### src/rtl/cpu_run_sequencer.sv
// Power-on and run sequencer for CPU_TopLevel: orders sync reset, clock enable and
// system enable, runs the core until halt, cycle budget or abort, then drains and reports.
module cpu_run_sequencer #(
    parameter int RST_CYCLES    = 2,
    parameter int WARMUP_CYCLES = 3,
    parameter int DRAIN_CYCLES  = 8,
    parameter int CYCLE_BW      = 32
) (
    input  logic                clk,
    input  logic                rst,
    input  logic                start,
    input  logic                abort,
    input  logic [CYCLE_BW-1:0] cycle_limit,
    input  logic                halt_in,
    output logic                cpu_sync_rst,
    output logic                cpu_clk_en,
    output logic                cpu_system_en,
    output logic                busy,
    output logic                done,
    output logic [1:0]          done_cause,
    output logic [CYCLE_BW-1:0] run_cycles
);

    localparam int MAX_RW  = (RST_CYCLES > WARMUP_CYCLES) ? RST_CYCLES : WARMUP_CYCLES;
    localparam int CNT_MAX = (MAX_RW > DRAIN_CYCLES) ? MAX_RW : DRAIN_CYCLES;
    localparam int CNT_W   = $clog2(CNT_MAX + 1);

    localparam logic [CNT_W-1:0] RST_LOAD   = CNT_W'(RST_CYCLES);
    localparam logic [CNT_W-1:0] WARM_LOAD  = CNT_W'(WARMUP_CYCLES);
    localparam logic [CNT_W-1:0] DRAIN_LOAD = CNT_W'(DRAIN_CYCLES);

    typedef enum logic [2:0] {
        S_IDLE, S_RST, S_WARM, S_RUN, S_DRAIN, S_DONE
    } state_t;

    typedef enum logic [1:0] {
        CAUSE_NONE  = 2'd0,
        CAUSE_HALT  = 2'd1,
        CAUSE_LIMIT = 2'd2,
        CAUSE_ABORT = 2'd3
    } cause_t;

    typedef struct packed {
        logic sync_rst;
        logic clk_en;
        logic system_en;
        logic busy;
        logic done;
    } ctrl_t;

    state_t              state_q, state_d;
    cause_t              cause_q, cause_d;
    ctrl_t               ctrl_q, ctrl_d;
    logic [CNT_W-1:0]    cnt_q, cnt_d;
    logic [CYCLE_BW-1:0] run_q, run_d;
    logic [CYCLE_BW-1:0] limit_q, limit_d;
    logic [CYCLE_BW-1:0] run_inc;
    logic                cnt_last;

    // NOTE: every variable gets a default before the case so no path leaves it unassigned (no latches).
    always_comb begin
        state_d  = state_q;
        cause_d  = cause_q;
        cnt_d    = cnt_q;
        run_d    = run_q;
        limit_d  = limit_q;
        run_inc  = (run_q == '1) ? run_q : run_q + CYCLE_BW'(1);
        cnt_last = (cnt_q == CNT_W'(1));

        case (state_q)
            S_IDLE, S_DONE: begin
                if (start) begin
                    state_d = S_RST;
                    limit_d = cycle_limit;
                    run_d   = '0;
                    cause_d = CAUSE_NONE;
                    cnt_d   = RST_LOAD;
                end
            end
            S_RST: begin
                if (abort) begin
                    state_d = S_DONE;
                    cause_d = CAUSE_ABORT;
                end else if (cnt_last) begin
                    state_d = S_WARM;
                    cnt_d   = WARM_LOAD;
                end else begin
                    cnt_d = cnt_q - CNT_W'(1);
                end
            end
            S_WARM: begin
                if (abort) begin
                    state_d = S_DONE;
                    cause_d = CAUSE_ABORT;
                end else if (cnt_last) begin
                    state_d = S_RUN;
                end else begin
                    cnt_d = cnt_q - CNT_W'(1);
                end
            end
            S_RUN: begin
                // The sampled RUN cycle is counted whichever way the run ends.
                run_d = run_inc;
                if (abort) begin
                    state_d = S_DONE;
                    cause_d = CAUSE_ABORT;
                end else if (halt_in) begin
                    state_d = S_DRAIN;
                    cause_d = CAUSE_HALT;
                    cnt_d   = DRAIN_LOAD;
                end else if (limit_q != '0 && run_inc == limit_q) begin
                    state_d = S_DRAIN;
                    cause_d = CAUSE_LIMIT;
                    cnt_d   = DRAIN_LOAD;
                end
            end
            S_DRAIN: begin
                if (abort) begin
                    state_d = S_DONE;
                    cause_d = CAUSE_ABORT;
                end else if (cnt_last) begin
                    state_d = S_DONE;
                end else begin
                    cnt_d = cnt_q - CNT_W'(1);
                end
            end
            default: state_d = S_IDLE;
        endcase

        // Outputs are decoded from the next state so they can be registered with it.
        ctrl_d = '0;
        case (state_d)
            S_RST:   ctrl_d = '{sync_rst: 1'b1, clk_en: 1'b0, system_en: 1'b0, busy: 1'b1, done: 1'b0};
            S_WARM:  ctrl_d = '{sync_rst: 1'b0, clk_en: 1'b1, system_en: 1'b0, busy: 1'b1, done: 1'b0};
            S_RUN:   ctrl_d = '{sync_rst: 1'b0, clk_en: 1'b1, system_en: 1'b1, busy: 1'b1, done: 1'b0};
            S_DRAIN: ctrl_d = '{sync_rst: 1'b0, clk_en: 1'b1, system_en: 1'b0, busy: 1'b1, done: 1'b0};
            S_DONE:  ctrl_d = '{sync_rst: 1'b0, clk_en: 1'b0, system_en: 1'b0, busy: 1'b0, done: 1'b1};
            default: ctrl_d = '0;
        endcase
    end

    // NOTE: state is updated with non-blocking assignments so all flops sample the same pre-edge values.
    always_ff @(posedge clk or posedge rst) begin
        if (rst) begin
            state_q <= S_IDLE;
            cause_q <= CAUSE_NONE;
            ctrl_q  <= '0;
            cnt_q   <= '0;
            run_q   <= '0;
            limit_q <= '0;
        end else begin
            state_q <= state_d;
            cause_q <= cause_d;
            ctrl_q  <= ctrl_d;
            cnt_q   <= cnt_d;
            run_q   <= run_d;
            limit_q <= limit_d;
        end
    end

    assign cpu_sync_rst  = ctrl_q.sync_rst;
    assign cpu_clk_en    = ctrl_q.clk_en;
    assign cpu_system_en = ctrl_q.system_en;
    assign busy          = ctrl_q.busy;
    assign done          = ctrl_q.done;
    assign done_cause    = cause_q;
    assign run_cycles    = run_q;

endmodule

### config.mk
export PLATFORM = asap7
export DESIGN_NAME = cpu_run_sequencer
export DESIGN_NICKNAME = d
export VERILOG_FILES = /design/src/rtl/cpu_run_sequencer.sv
export SDC_FILE = /design/constraint.sdc
export NUM_CORES = 1
export LEC_CHECK = 0
export BUFFER_PORTS_ARGS = -buffer_cell BUFx2_ASAP7_75t_R
export CAP_MARGIN = 10
export CORE_MARGIN = 0.75
export CORE_UTILIZATION = 60
export CORNER = TC
export CTS_CLUSTER_SIZE = 20
export DETAILED_ROUTE_END_ITERATION = 10
export PLACE_DENSITY = 0.83
export SLEW_MARGIN = 20
export SYNTH_ARGS = -nofsm -noshare
export SYNTH_HDL_FRONTEND = slang
export SYNTH_SLANG_ARGS = --single-unit
### constraint.sdc
# times in ps, capacitances in fF
create_clock -name clk -period 610 [get_ports clk]
set_clock_uncertainty 20 [all_clocks]
set_input_delay 91.5 -clock clk [delete_from_list [all_inputs] [get_ports clk]]
set_output_delay 91.5 -clock clk [all_outputs]
set_load 1 [all_outputs]
-- Word level (Yosys, flattened, before mapping)
Cells that the tools add are included.
- output and inout bits: 39
- bits in read-only memories: 0
- logic and storage cells: 77
- bits in latches: 0
- flip-flop bits (word level): 78
- memory bits (writable): 0
- input port bits: 37
- memories kept: 0
- equality and inequality tests: 21
- multiplexer cells: 30
- bitwise operators: 0
- add/sub/neg operators: 2
- reductions and logical operators: 14
- multiply operators: 0
- shift-type cells: 0
- divide/modulo/power cells: 0
- magnitude comparators: 0
- operators with widths (kind ; number):
    two-way mux 32 bit ; 2
    case mux 32 bit (2 select lines) ; 1
    adder 32 x 1 -> 32 bit (second input constant) ; 1
    == test 32 bit ; 1
    == test 32 bit (second input constant) ; 1
    two-way mux 4 bit ; 8
    nonzero test 32 bit ; 1
    two-way mux 3 bit ; 10
    case mux 5 bit (4 select lines) ; 1
    case mux 4 bit (4 select lines) ; 1
    case mux 3 bit (5 select lines) ; 1
    == test 3 x 2 -> 1 bit (second input constant) ; 4
    == test 3 bit (second input constant) ; 4
    two-way mux 2 bit ; 5
    inequality test 2 bit (second input constant) ; 5
    AND reduction 7 bit ; 1
    == test 3 x 1 -> 1 bit (second input constant) ; 2
    case mux 2 bit (3 select lines) ; 1
    OR reduction 2 bit ; 3
    == test 4 x 1 -> 1 bit (second input constant) ; 1
    inequality test 4 bit (second input constant) ; 1
    AND reduction 2 bit ; 2
    AND reduction 4 bit ; 1
    nonzero test 4 bit ; 1
    other kinds (8) ; 8

-- Logic depth before layout (Yosys ltp)
Gate-level depths: netlist (run 1).
- depth after elaboration: 11
- gate-level depth with buffers: 15
- mapped depth without buffers: 10

-- Least setup slack after synthesis (run 1)
OpenSTA, ideal clock, no wires.
- path type: register to register
- from: register run_q[1], in the netlist run_cycles[1]
- to: register ctrl_q, in the netlist cpu_clk_en
- path slack: 85.9 ps
- required time: 571.3 ps
- path buffers: 3
- stages on the path, launching flop included: 14
- setup time: 18.7 ps
- period minus slack after synthesis: 524.1 ps
- arrival: 485.4 ps
- cells stage by stage: DFFASRHQNx1 -> OR5x1 -> BUFx6f -> OR3x2 -> OR3x1 -> BUFx2 -> AND2x2 -> XNOR2x2 -> AND5x1 -> AND5x1 -> AO21x2 -> BUFx6f -> AND3x1 -> OR2x2
- RTL lines (element ; line ; source):
    start, declared ; 55 ; logic [CYCLE_BW-1:0] run_q, run_d;
    start signal, assigned ; 156 ; run_q <= run_d;
    end signal, assigned ; 154 ; ctrl_q <= ctrl_d;
    end, declared ; 53 ; ctrl_t ctrl_q, ctrl_d;

-- Worst setup path after layout (run 1)
- from: register run_q[2], in the netlist run_cycles[2]
- to: register cnt_q[2]
- longest elaborated chain between the ends: 6
- elaborated cells between the ends (all ways): 7
- those cells by class: add/sub: 1; eq/ne: 3; mux: 1; reduce/logical: 2
- RTL lines (element ; line ; source):
    adder 32 x 1 -> 32 bit / == test 32 bit (equally long branches) ; 67 ; run_inc = (run_q == '1) ? run_q : run_q + CYCLE_BW'(1);
    two-way mux 32 bit * ; 67 ;
    == test 32 bit * ; 111 ; end else if (limit_q != '0 && run_inc == limit_q) begin
    logical AND 1 bit * ; 111 ;
    inequality test 3 bit (no line) * ; - ;
    AND reduction 7 bit (no line) * ; - ;
    end signal, assigned ; 155 ; cnt_q <= cnt_d;
    end, declared ; 54 ; logic [CNT_W-1:0] cnt_q, cnt_d;
Mark *: on every way between the ends. The rest lies on a longest branch, timed or not.
A chain may end at the register's enable or synchronous reset.

==> qor.yml, run 1 <==
worst_setup_path:
  end_kind: "flop"
  critPathMaxFanout: 13
  cp-start-kind: "flop"
  arrival_ps: 628
  worstSetupPathType: "reg -> reg"
  r2r_slack_ps: 11
  required_ps: 638
yosys:
  syn_inst: 629
  ys_seq_area_frac: 0.353
  synthArstFlopShare: 1.00
  synth_top_cell_by_area: "DFFASRHQNx1"
  synth.area.top_cells: "DFFASRHQNx1, OA21x2, NAND2x1"
  ys.flop_type: "DFFASRHQNx1"
  syn_area_per_cell_um2: 0.133
  ys_ff_latch: 78
  synth_top_area_frac: 0.353
  ys_warn_count: 1
  synthDistinctLibCells: 46
  syn_area_um2: 83.7
finish:
  fillers: 726
  drive_gt1_frac: 0.348
  layout_common_cells: "DFFASRHQNx1, TIEHIx1, BUFx2"
  finalInstanceArea_um2: 95.2
  antennaDiodeCount: 0
  fin_util: 0.696
  nNetsFinal: 810
  areaGrowthSynthToFinish_pct: 13.7
sta:
  clock.fmax_ghz: 1.67
  setup_slack_ps: 10.8
  slew_viol_final: 0
  finalHoldViolCount: 0
  rsz0062_at_grt: "no"
  setup_viol: 0
  tightest_slew_ps: 175
  tns_ps: 0
  fin_crit_sh: 0.982
  maxSlewHeadroom: 0.454
  fin_crit_ps: 599
clock_network:
  cts_sinks: 78
  cts_resized: 0
  cts_buffer_depth: 2
  ctsHoldBuffers: 0
  postCtsSetupRepairBufs: 0
  clkLatencyLatePin_ps: 68
  clock-root-buffer: "BUFx4"
  clk_pin_slew_ps: 30
  cts_tree: "done"
  htreeDepth: 3
  numCtsBuffers: 9
routing:
  dr.first_iter.drc_count: 206
  avgRoutedWirePerCell_um: 2.28
  ant_nets: 0
  vias: 6835
  dr.pass1.iters: 4
  via_per_inst: 7.91
  remaining_drc_errors: 0
  wirelength_mm: 1.97
floorplan:
  die-area_um2: 177
  io_pins: 76
  die_h_um: 13.3
  core_area_um2: 137
  start_util: 0.612
  rows: 43
  die_width_um: 13.3
global_route:
  grt.overflow.total: 0
  gr-usage-all-layers: 0.137
  grt_pass1_vias: 6174
  grt_max_degree: 65
  grt_pass1_wl_mm: 3.09
hold_path:
  hp-class: "in -> reg"
placed_design:
  io_buffers: 75
  dp.final_hpwl_mm: 1.49
  gp_congestion: 0.687
  pre_cts_slack_ps: 23.1
  post_dp_cell_area_um2: 93.5
status:
  status: "finished, final reports clean"
power_and_ir_drop:
  cellPowerDensity_mw_per_mm2: 7360
  vdd.ir_drop.worst_v: 0.00274
  power_leakage_uw: 0.0749
flow_run:
  maxCapViolations: 0
final cells by class:
type                            count  area [um2]  area share
Inverter                           63        2.77      0.0291
Timing Repair Buffer               94        7.19      0.0755
Clock inverter                      6       0.539     0.00567
Sequential cell                    78        29.6       0.311
Tie cell                           78        3.41      0.0358
Clock buffer                       10        1.12      0.0118
Tap cell                           86        2.51      0.0263
Multi-Input combinational cell    449        48.1       0.505
critical path, stage by stage, from the launching register on:
cell and delay [ps]:
DFFASRHQNx1 80, OR5x1 71, BUFx3 41, OR3x1 57
OR3x1 53, XNOR2x1 22, OA33x2 28, AND5x1 41
AND5x1 47, AO21x2 50, AND2x2 36, AO32x1 29
layer usage:
layer,vias up,part of all wire,wire length (um),global-route usage
M1,2436,-,-,-
M2,3686,0.33,656,0.325
M3,622,0.49,954,0.268
M4,86,0.14,279,0.0335
M5,5,0.037,73,0.0469
M6,0,0.0010,2,0
M7,-,0,0,0
kinds of logic after synthesis:
family,Yosys count,share of synthesized area
compound gates,174,0.239
xor+xnor,25,0.0484
fa+ha+maj,1,0.00157
buf+inv,101,0.0716
flops,78,0.353
other cells,1,0.000523
simple gates,249,0.285
sequential cells by signal (all words and copies together) (netlist names):
signal	flops
limit_q	32
run_cycles	32
busy	1
cnt_q	4
done	1
done_cause	2
cpu_clk_en	1
cpu_sync_rst	1
cpu_system_en	1
state_q	3
synth_stat cells, drive strengths merged, types with 2 or more instances:
cell / number
OA33: 2
OA31: 3
AO211: 5
AND5: 13
OR5: 4
AND2: 18
AOI22: 5
AND3: 29
XNOR2: 23
AO21: 42
OR4: 28
DFFASRHQN: 78
OR3: 38
OAI21: 23
OA211: 11
INV: 63
OA22: 2
OR2: 32
AO32: 2
AO221: 4
AO31: 2
NAND3: 3
BUF: 38
XOR2: 2
NOR3: 6
AND4: 15
AOI21: 13
NOR2: 17
AOI211: 2
NAND2: 46
OA21: 55
metrics by stage:
stage,hold slack [ps],instances,total power [uW]
after floorplan,36.0,706,551
after global placement,38.1,848,593
after detailed placement,38.8,848,602
after CTS,22.1,864,697
after global routing,19.5,864,723
final,21.2,864,701
where the power goes:
group | total, uW | switching (uW) | internal, uW
Sequential | 264 | 68.1 | 196
Clock | 98.5 | 59.8 | 38.7
Combinational | 339 | 162 | 177
Total | 701 | 289 | 411
final timing paths:
kind,startpoint,endpoint,cells past startpoint
max,run_cycles[2]$_DFFE_PP0P_,cnt_q[2]$_DFFE_PP0P_,11
min,cycle_limit[14],limit_q[14]$_DFFE_PP0P_,2
max reg2reg,run_cycles[2]$_DFFE_PP0P_,cnt_q[2]$_DFFE_PP0P_,11
min reg2reg,done_cause[0]$_DFFE_PP0P_,done_cause[0]$_DFFE_PP0P_,1
max in group asynchronous,rst,run_cycles[22]$_DFFE_PP0P_,3
min in group asynchronous,rst,run_cycles[11]$_DFFE_PP0P_,2
Note: power is estimated with default switching activity, not from simulation.
==> run 2, diff against run 1 <==
--- a/config.mk
+++ b/config.mk
@@ -8,11 +8,11 @@
 export BUFFER_PORTS_ARGS = -buffer_cell BUFx2_ASAP7_75t_R
 export CAP_MARGIN = 10
 export CORE_MARGIN = 0.75
-export CORE_UTILIZATION = 60
+export CORE_UTILIZATION = 45
 export CORNER = TC
 export CTS_CLUSTER_SIZE = 20
 export DETAILED_ROUTE_END_ITERATION = 10
-export PLACE_DENSITY = 0.83
+export PLACE_DENSITY = 0.66
 export SLEW_MARGIN = 20
 export SYNTH_ARGS = -nofsm -noshare
 export SYNTH_HDL_FRONTEND = slang
==> qor.yml, run 2 (synthesis results as in run 1) <==
global_route:
  gr-usage-all-layers: 0.109  # was 0.137
  grt_pass1_wl_mm: 3.14  # was 3.09 mm
  grt_pass1_vias: 6065  # was 6,174
  grt_max_degree: 79  # was 65
  grt.overflow.total: 0  # unchanged
clock_network:
  htreeDepth: 3  # unchanged
  numCtsBuffers: 9  # unchanged
  cts_buffer_depth: 2  # unchanged
  clock-root-buffer: "BUFx4"  # unchanged
  ctsHoldBuffers: 0  # unchanged
  cts_resized: 0  # unchanged
  cts_tree: "done"  # unchanged
  clkLatencyLatePin_ps: 66  # was 68 ps
  clk_pin_slew_ps: 26  # was 30 ps
  cts_sinks: 78  # unchanged
  postCtsSetupRepairBufs: 0  # unchanged
worst_setup_path:
  required_ps: 638  # about the same
  reg2reg_to: "cnt_q[2]$_DFFE_PP0P_"  # unchanged
  arrival_ps: 617  # was 628 ps
  critPathMaxFanout: 15  # was 13
  worstSetupPathType: "reg -> reg"  # unchanged
  r2r_slack_ps: 21  # was 11 ps
  end_kind: "flop"  # unchanged
  reg2reg_depth: 10  # was 11
  rr_startpoint: "run_cycles[2]$_DFFE_PP0P_"  # unchanged
  cp-start-kind: "flop"  # unchanged
routing:
  dr.pass1.iters: 4  # unchanged
  vias: 6681  # was 6,835
  remaining_drc_errors: 0  # unchanged
  avgRoutedWirePerCell_um: 2.30  # was 2.28 um
  ant_nets: 0  # unchanged
  wirelength_mm: 2.02  # was 1.97 mm
  via_per_inst: 7.62  # was 7.91
  dr.first_iter.drc_count: 197  # was 206
sta:
  tns_ps: 0  # unchanged
  maxSlewHeadroom: 0.452  # was 0.454
  setup_slack_ps: 21.3  # was 10.8 ps
  fin_crit_ps: 589  # was 599 ps
  fin_crit_sh: 0.965  # was 0.982
  clock.fmax_ghz: 1.70  # was 1.67 GHz
  tightest_slew_ps: 175  # about the same
  setup_viol: 0  # unchanged
  rsz0062_at_grt: "no"  # unchanged
  finalHoldViolCount: 0  # unchanged
  slew_viol_final: 0  # unchanged
floorplan:
  start_util: 0.455  # was 0.612
  io_pins: 76  # unchanged
  die_h_um: 15.1  # was 13.3 um
  die_width_um: 15.1  # was 13.3 um
  die-area_um2: 229  # was 177 um2
  core_area_um2: 184  # was 137 um2
  rows: 50  # was 43
power_and_ir_drop:
  power_uw: 701  # about the same
  power_switching_uw: 280  # was 289 uW
  seq_power_share: 0.377  # was 0.376
  p_comb_frac: 0.478  # was 0.483
  power_leakage_uw: 0.0751  # was 0.0749 uW
  cellPowerDensity_mw_per_mm2: 7320  # was 7360 mW/mm2
  vdd.ir_drop.worst_v: 0.00242  # was 0.00274 V
  switching_share: 0.399  # was 0.413
  p_clk_frac: 0.146  # was 0.140
  power.internal_uw: 421  # was 411 uW
finish:
  areaGrowthSynthToFinish_pct: 14.3  # was 13.7%
  layout_common_cells: "DFFASRHQNx1, TIEHIx1, BUFx2"  # unchanged
  nNetsFinal: 810  # unchanged
  drive_gt1_frac: 0.347  # was 0.348
  stdcell_count: 877  # was 864
  antennaDiodeCount: 0  # unchanged
  fillers: 1015  # was 726
hold_path:
  hp-class: "in -> async"  # was in -> reg
placed_design:
  gp_congestion: 0.624  # was 0.687
  dp.final_hpwl_mm: 1.51  # was 1.49 mm
  placedCellCount: 862  # was 848
  io_buffers: 75  # unchanged
  pre_cts_slack_ps: 33.2  # was 23.1 ps
flow_run:
  maxCapViolations: 0  # unchanged
status:
  status: "finished, final reports clean"  # unchanged
==> run 2: how the worst max path moves through the flow <==
stage                         startpoint                    to  slack (ps)  cells past startpoint
5_1_grt        run_cycles[2]$_DFFE_PP0P_  cnt_q[2]$_DFFE_PP0P_          16                     10
3_5_place_dp   run_cycles[2]$_DFFE_PP0P_  cnt_q[2]$_DFFE_PP0P_          33                     10
6_report       run_cycles[2]$_DFFE_PP0P_  cnt_q[2]$_DFFE_PP0P_          21                     10
3_3_place_gp   run_cycles[2]$_DFFE_PP0P_  cnt_q[2]$_DFFE_PP0P_          41                     10
4_1_cts        run_cycles[2]$_DFFE_PP0P_  cnt_q[2]$_DFFE_PP0P_          29                     10
2_1_floorplan  run_cycles[1]$_DFFE_PP0P_  cpu_clk_en$_DFF_PP0_          86                     13
==> run 2: worst max-delay path, cell delays in order (launching register included) <==
cell and delay (ps):
DFFASRHQNx1 78, OR5x1 80, OR3x2 72, OR3x1 48, NAND3x1 21, AND5x1 40
AND5x1 41, AND5x1 49, AO21x2 52, AND2x2 36, AO32x1 27
==> run 2: routing by layer <==
layer	vias to the layer above	wire, um	global-route usage
M7	-	0	0
M6	0	0	0
M5	0	57	0.0277
M4	62	190	0.0251
M3	487	951	0.210
M2	3700	818	0.269
M1	2432	-	-
==> run 2: final cells by class <==
type | instances | area [um2] | share of cell area
Multi-Input combinational cell | 449 | 48.1 | 0.503
Sequential cell | 78 | 29.6 | 0.309
Timing Repair Buffer | 94 | 7.19 | 0.0751
Tie cell | 78 | 3.41 | 0.0357
Tap cell | 100 | 2.92 | 0.0305
Inverter | 63 | 2.77 | 0.0290
Clock buffer | 13 | 1.57 | 0.0165
Clock inverter | 2 | 0.160 | 0.00168
==> run 2: metrics by stage <==
stage	hold slack [ps]	utilization	area, um2
after floorplan	36.0	-	87.0
after global placement	38.1	0.511	93.9
after detailed placement	38.8	0.511	93.9
after CTS	21.4	0.521	95.7
after global routing	19.2	0.521	95.7
final	20.1	0.521	95.7
==> run 2: power by group through the flow <==
stage / Combinational (uW) / Sequential, uW / Clock (uW)
2_1_floorplan: 303 / 248 / 0
6_report: 335 / 264 / 102
4_1_cts: 333 / 263 / 103
5_1_grt: 351 / 269 / 108
3_5_place_dp: 333 / 267 / 0
3_3_place_gp: 329 / 266 / 0
==> run 3, diff against run 2 <==
--- a/config.mk
+++ b/config.mk
@@ -7,6 +7,7 @@
 export LEC_CHECK = 0
 export BUFFER_PORTS_ARGS = -buffer_cell BUFx2_ASAP7_75t_R
 export CAP_MARGIN = 10
+export CORE_ASPECT_RATIO = 1.25
 export CORE_MARGIN = 0.75
 export CORE_UTILIZATION = 45
 export CORNER = TC
==> qor.yml, run 3 (synthesis results as in run 1) <==
sta:
  maxSlewHeadroom: 0.263  # was 0.452
  clock.fmax_ghz: 1.68  # was 1.70 GHz
  timing.hold.ws_ps: 23.0  # was 20.1 ps
  fin_crit_ps: 596  # was 589 ps
  finalHoldViolCount: 0  # unchanged
  fin_crit_sh: 0.978  # was 0.965
  rsz0062_at_grt: "no"  # unchanged
  tns_ps: 0  # unchanged
  tightest_slew_ps: 236  # was 175 ps
  setup_viol: 0  # unchanged
  slew_viol_final: 0  # unchanged
  setup_slack_ps: 13.6  # was 21.3 ps
clock_network:
  clk_pin_slew_ps: 27  # was 26 ps
  cts_tree: "done"  # unchanged
  clkLatencyLatePin_ps: 67  # was 66 ps
  htreeDepth: 3  # unchanged
  postCtsSetupRepairBufs: 0  # unchanged
  clock-root-buffer: "BUFx4"  # unchanged
  cts_resized: 0  # unchanged
  cts_buffer_depth: 2  # unchanged
  numCtsBuffers: 9  # unchanged
  cts_sinks: 78  # unchanged
  ctsHoldBuffers: 0  # unchanged
finish:
  drive_gt1_frac: 0.354  # was 0.347
  nNetsFinal: 817  # was 810
  multi_input_area_um2: 48.1  # unchanged
  final-seq-area_um2: 29.6  # unchanged
  fillers: 996  # was 1,015
  antennaDiodeCount: 0  # unchanged
  areaGrowthSynthToFinish_pct: 15.5  # was 14.3%
  layout_common_cells: "DFFASRHQNx1, TIEHIx1, BUFx2"  # unchanged
placed_design:
  dp.final_hpwl_mm: 1.58  # was 1.51 mm
  io_buffers: 75  # unchanged
  gp_congestion: 0.673  # was 0.624
  pre_cts_slack_ps: 28.7  # was 33.2 ps
hold_path:
  min_from: "cycle_limit[27]"
  hp-class: "in -> reg"  # was in -> async
power_and_ir_drop:
  power_leakage_uw: 0.0765  # was 0.0751 uW
  cellPowerDensity_mw_per_mm2: 7280  # was 7320 mW/mm2
  vdd.ir_drop.worst_v: 0.00248  # was 0.00242 V
routing:
  via_per_inst: 7.49  # was 7.62
  dr.pass1.iters: 4  # unchanged
  remaining_drc_errors: 0  # unchanged
  dr.first_iter.drc_count: 177  # was 197
  ant_nets: 0  # unchanged
  vias: 6715  # was 6,681
  wirelength_mm: 2.06  # was 2.02 mm
  avgRoutedWirePerCell_um: 2.29  # was 2.30 um
global_route:
  gr-usage-all-layers: 0.110  # was 0.109
  grtUsagem2: 0.235  # was 0.269
  grt-busiest-layer: "M3"  # was M2
  grt_pass1_wl_mm: 3.23  # was 3.14 mm
  grt_use_m4: 0.0206  # was 0.0251
  grt_max_degree: 79  # unchanged
  grt.overflow.total: 0  # unchanged
  m3_usage: 0.245  # was 0.210
  grt_pass1_vias: 6327  # was 6,065
status:
  status: "finished, final reports clean"  # unchanged
worst_setup_path:
  reg2reg_to: "cnt_q[2]$_DFFE_PP0P_"  # unchanged
  critPathMaxFanout: 12  # was 15
  end_kind: "flop"  # unchanged
  required_ps: 639  # was 638 ps
  reg2reg_depth: 11  # was 10
  cp-start-kind: "flop"  # unchanged
  critPathCapture: "cnt_q[2]$_DFFE_PP0P_"  # unchanged
  worstSetupPathType: "reg -> reg"  # unchanged
  arrival_ps: 626  # was 617 ps
  critPathLaunch: "run_cycles[3]$_DFFE_PP0P_"  # was run_cycles[2]$_DFFE_PP0P_
  rr_startpoint: "run_cycles[3]$_DFFE_PP0P_"  # was run_cycles[2]$_DFFE_PP0P_
  r2r_slack_ps: 14  # was 21 ps
floorplan:
  die_h_um: 16.7  # was 15.1 um
  core_area_um2: 184  # unchanged
  die_width_um: 13.7  # was 15.1 um
  start_util: 0.455  # unchanged
  io_pins: 76  # unchanged
  rows: 56  # was 50
  die-area_um2: 229  # about the same
flow_run:
  maxCapViolations: 0  # unchanged
[run 3: cell count changes in the layout (fill, tap and decap cells not counted), sizes merged]
cell and change:
INV +4, BUF +4
[run 3: routing by layer]
layer,wire length (um),share of wire
M2,733,0.36
M3,1100,0.53
M4,157,0.076
M5,66,0.032
M6,0,0
M7,0,0
[run 3: how the worst min path moves through the flow]
stage / endpoint / slack, ps / cells after the start
2_1_floorplan: done_cause[0]$_DFFE_PP0P_ / 36 / 1
3_5_place_dp: done_cause[1]$_DFFE_PP0P_ / 39 / 1
3_3_place_gp: done_cause[0]$_DFFE_PP0P_ / 38 / 1
5_1_grt: limit_q[31]$_DFFE_PP0P_ / 19 / 2
6_report: limit_q[27]$_DFFE_PP0P_ / 23 / 2
4_1_cts: limit_q[31]$_DFFE_PP0P_ / 23 / 2
[run 3: through the flow]
| stage | std cells | total power (uW) | instance area [um2] | util |
|---|---|---|---|---|
| 2_1_floorplan | 706 | 551 | 87.0 | - |
| 3_3_place_gp | 881 | 601 | 94.9 | 0.517 |
| 3_5_place_dp | 881 | 606 | 94.9 | 0.517 |
| 4_1_cts | 897 | 701 | 96.6 | 0.526 |
| 5_1_grt | 897 | 726 | 96.6 | 0.526 |
| 6_report | 897 | 703 | 96.6 | 0.526 |
[run 3: worst max-delay path, cell delays in order (launching register included)]
cell	delay [ps]
DFFASRHQNx1	70
OR5x1	85
BUFx3	41
NOR3x1	46
AO21x1	32
AO221x1	28
AND5x1	42
AND5x1	43
AND5x1	49
AO21x2	52
AND2x2	36
AO32x1	27
[run 3: where the power goes]
group	internal (uW)	switching, uW
Combinational	180	165
Sequential	196	65.0
Clock	38.5	59.1
Total	414	289
[run 3: cell type report]
cell class                 count  share of cell area
tie                           78              0.0353
multi-input combinational    449               0.498
sequential                    78               0.306
timing repair buffer         101              0.0813
inverter                      63              0.0287
clock inverter                 6             0.00558
tap                          112              0.0338
clock buffer                  10              0.0116
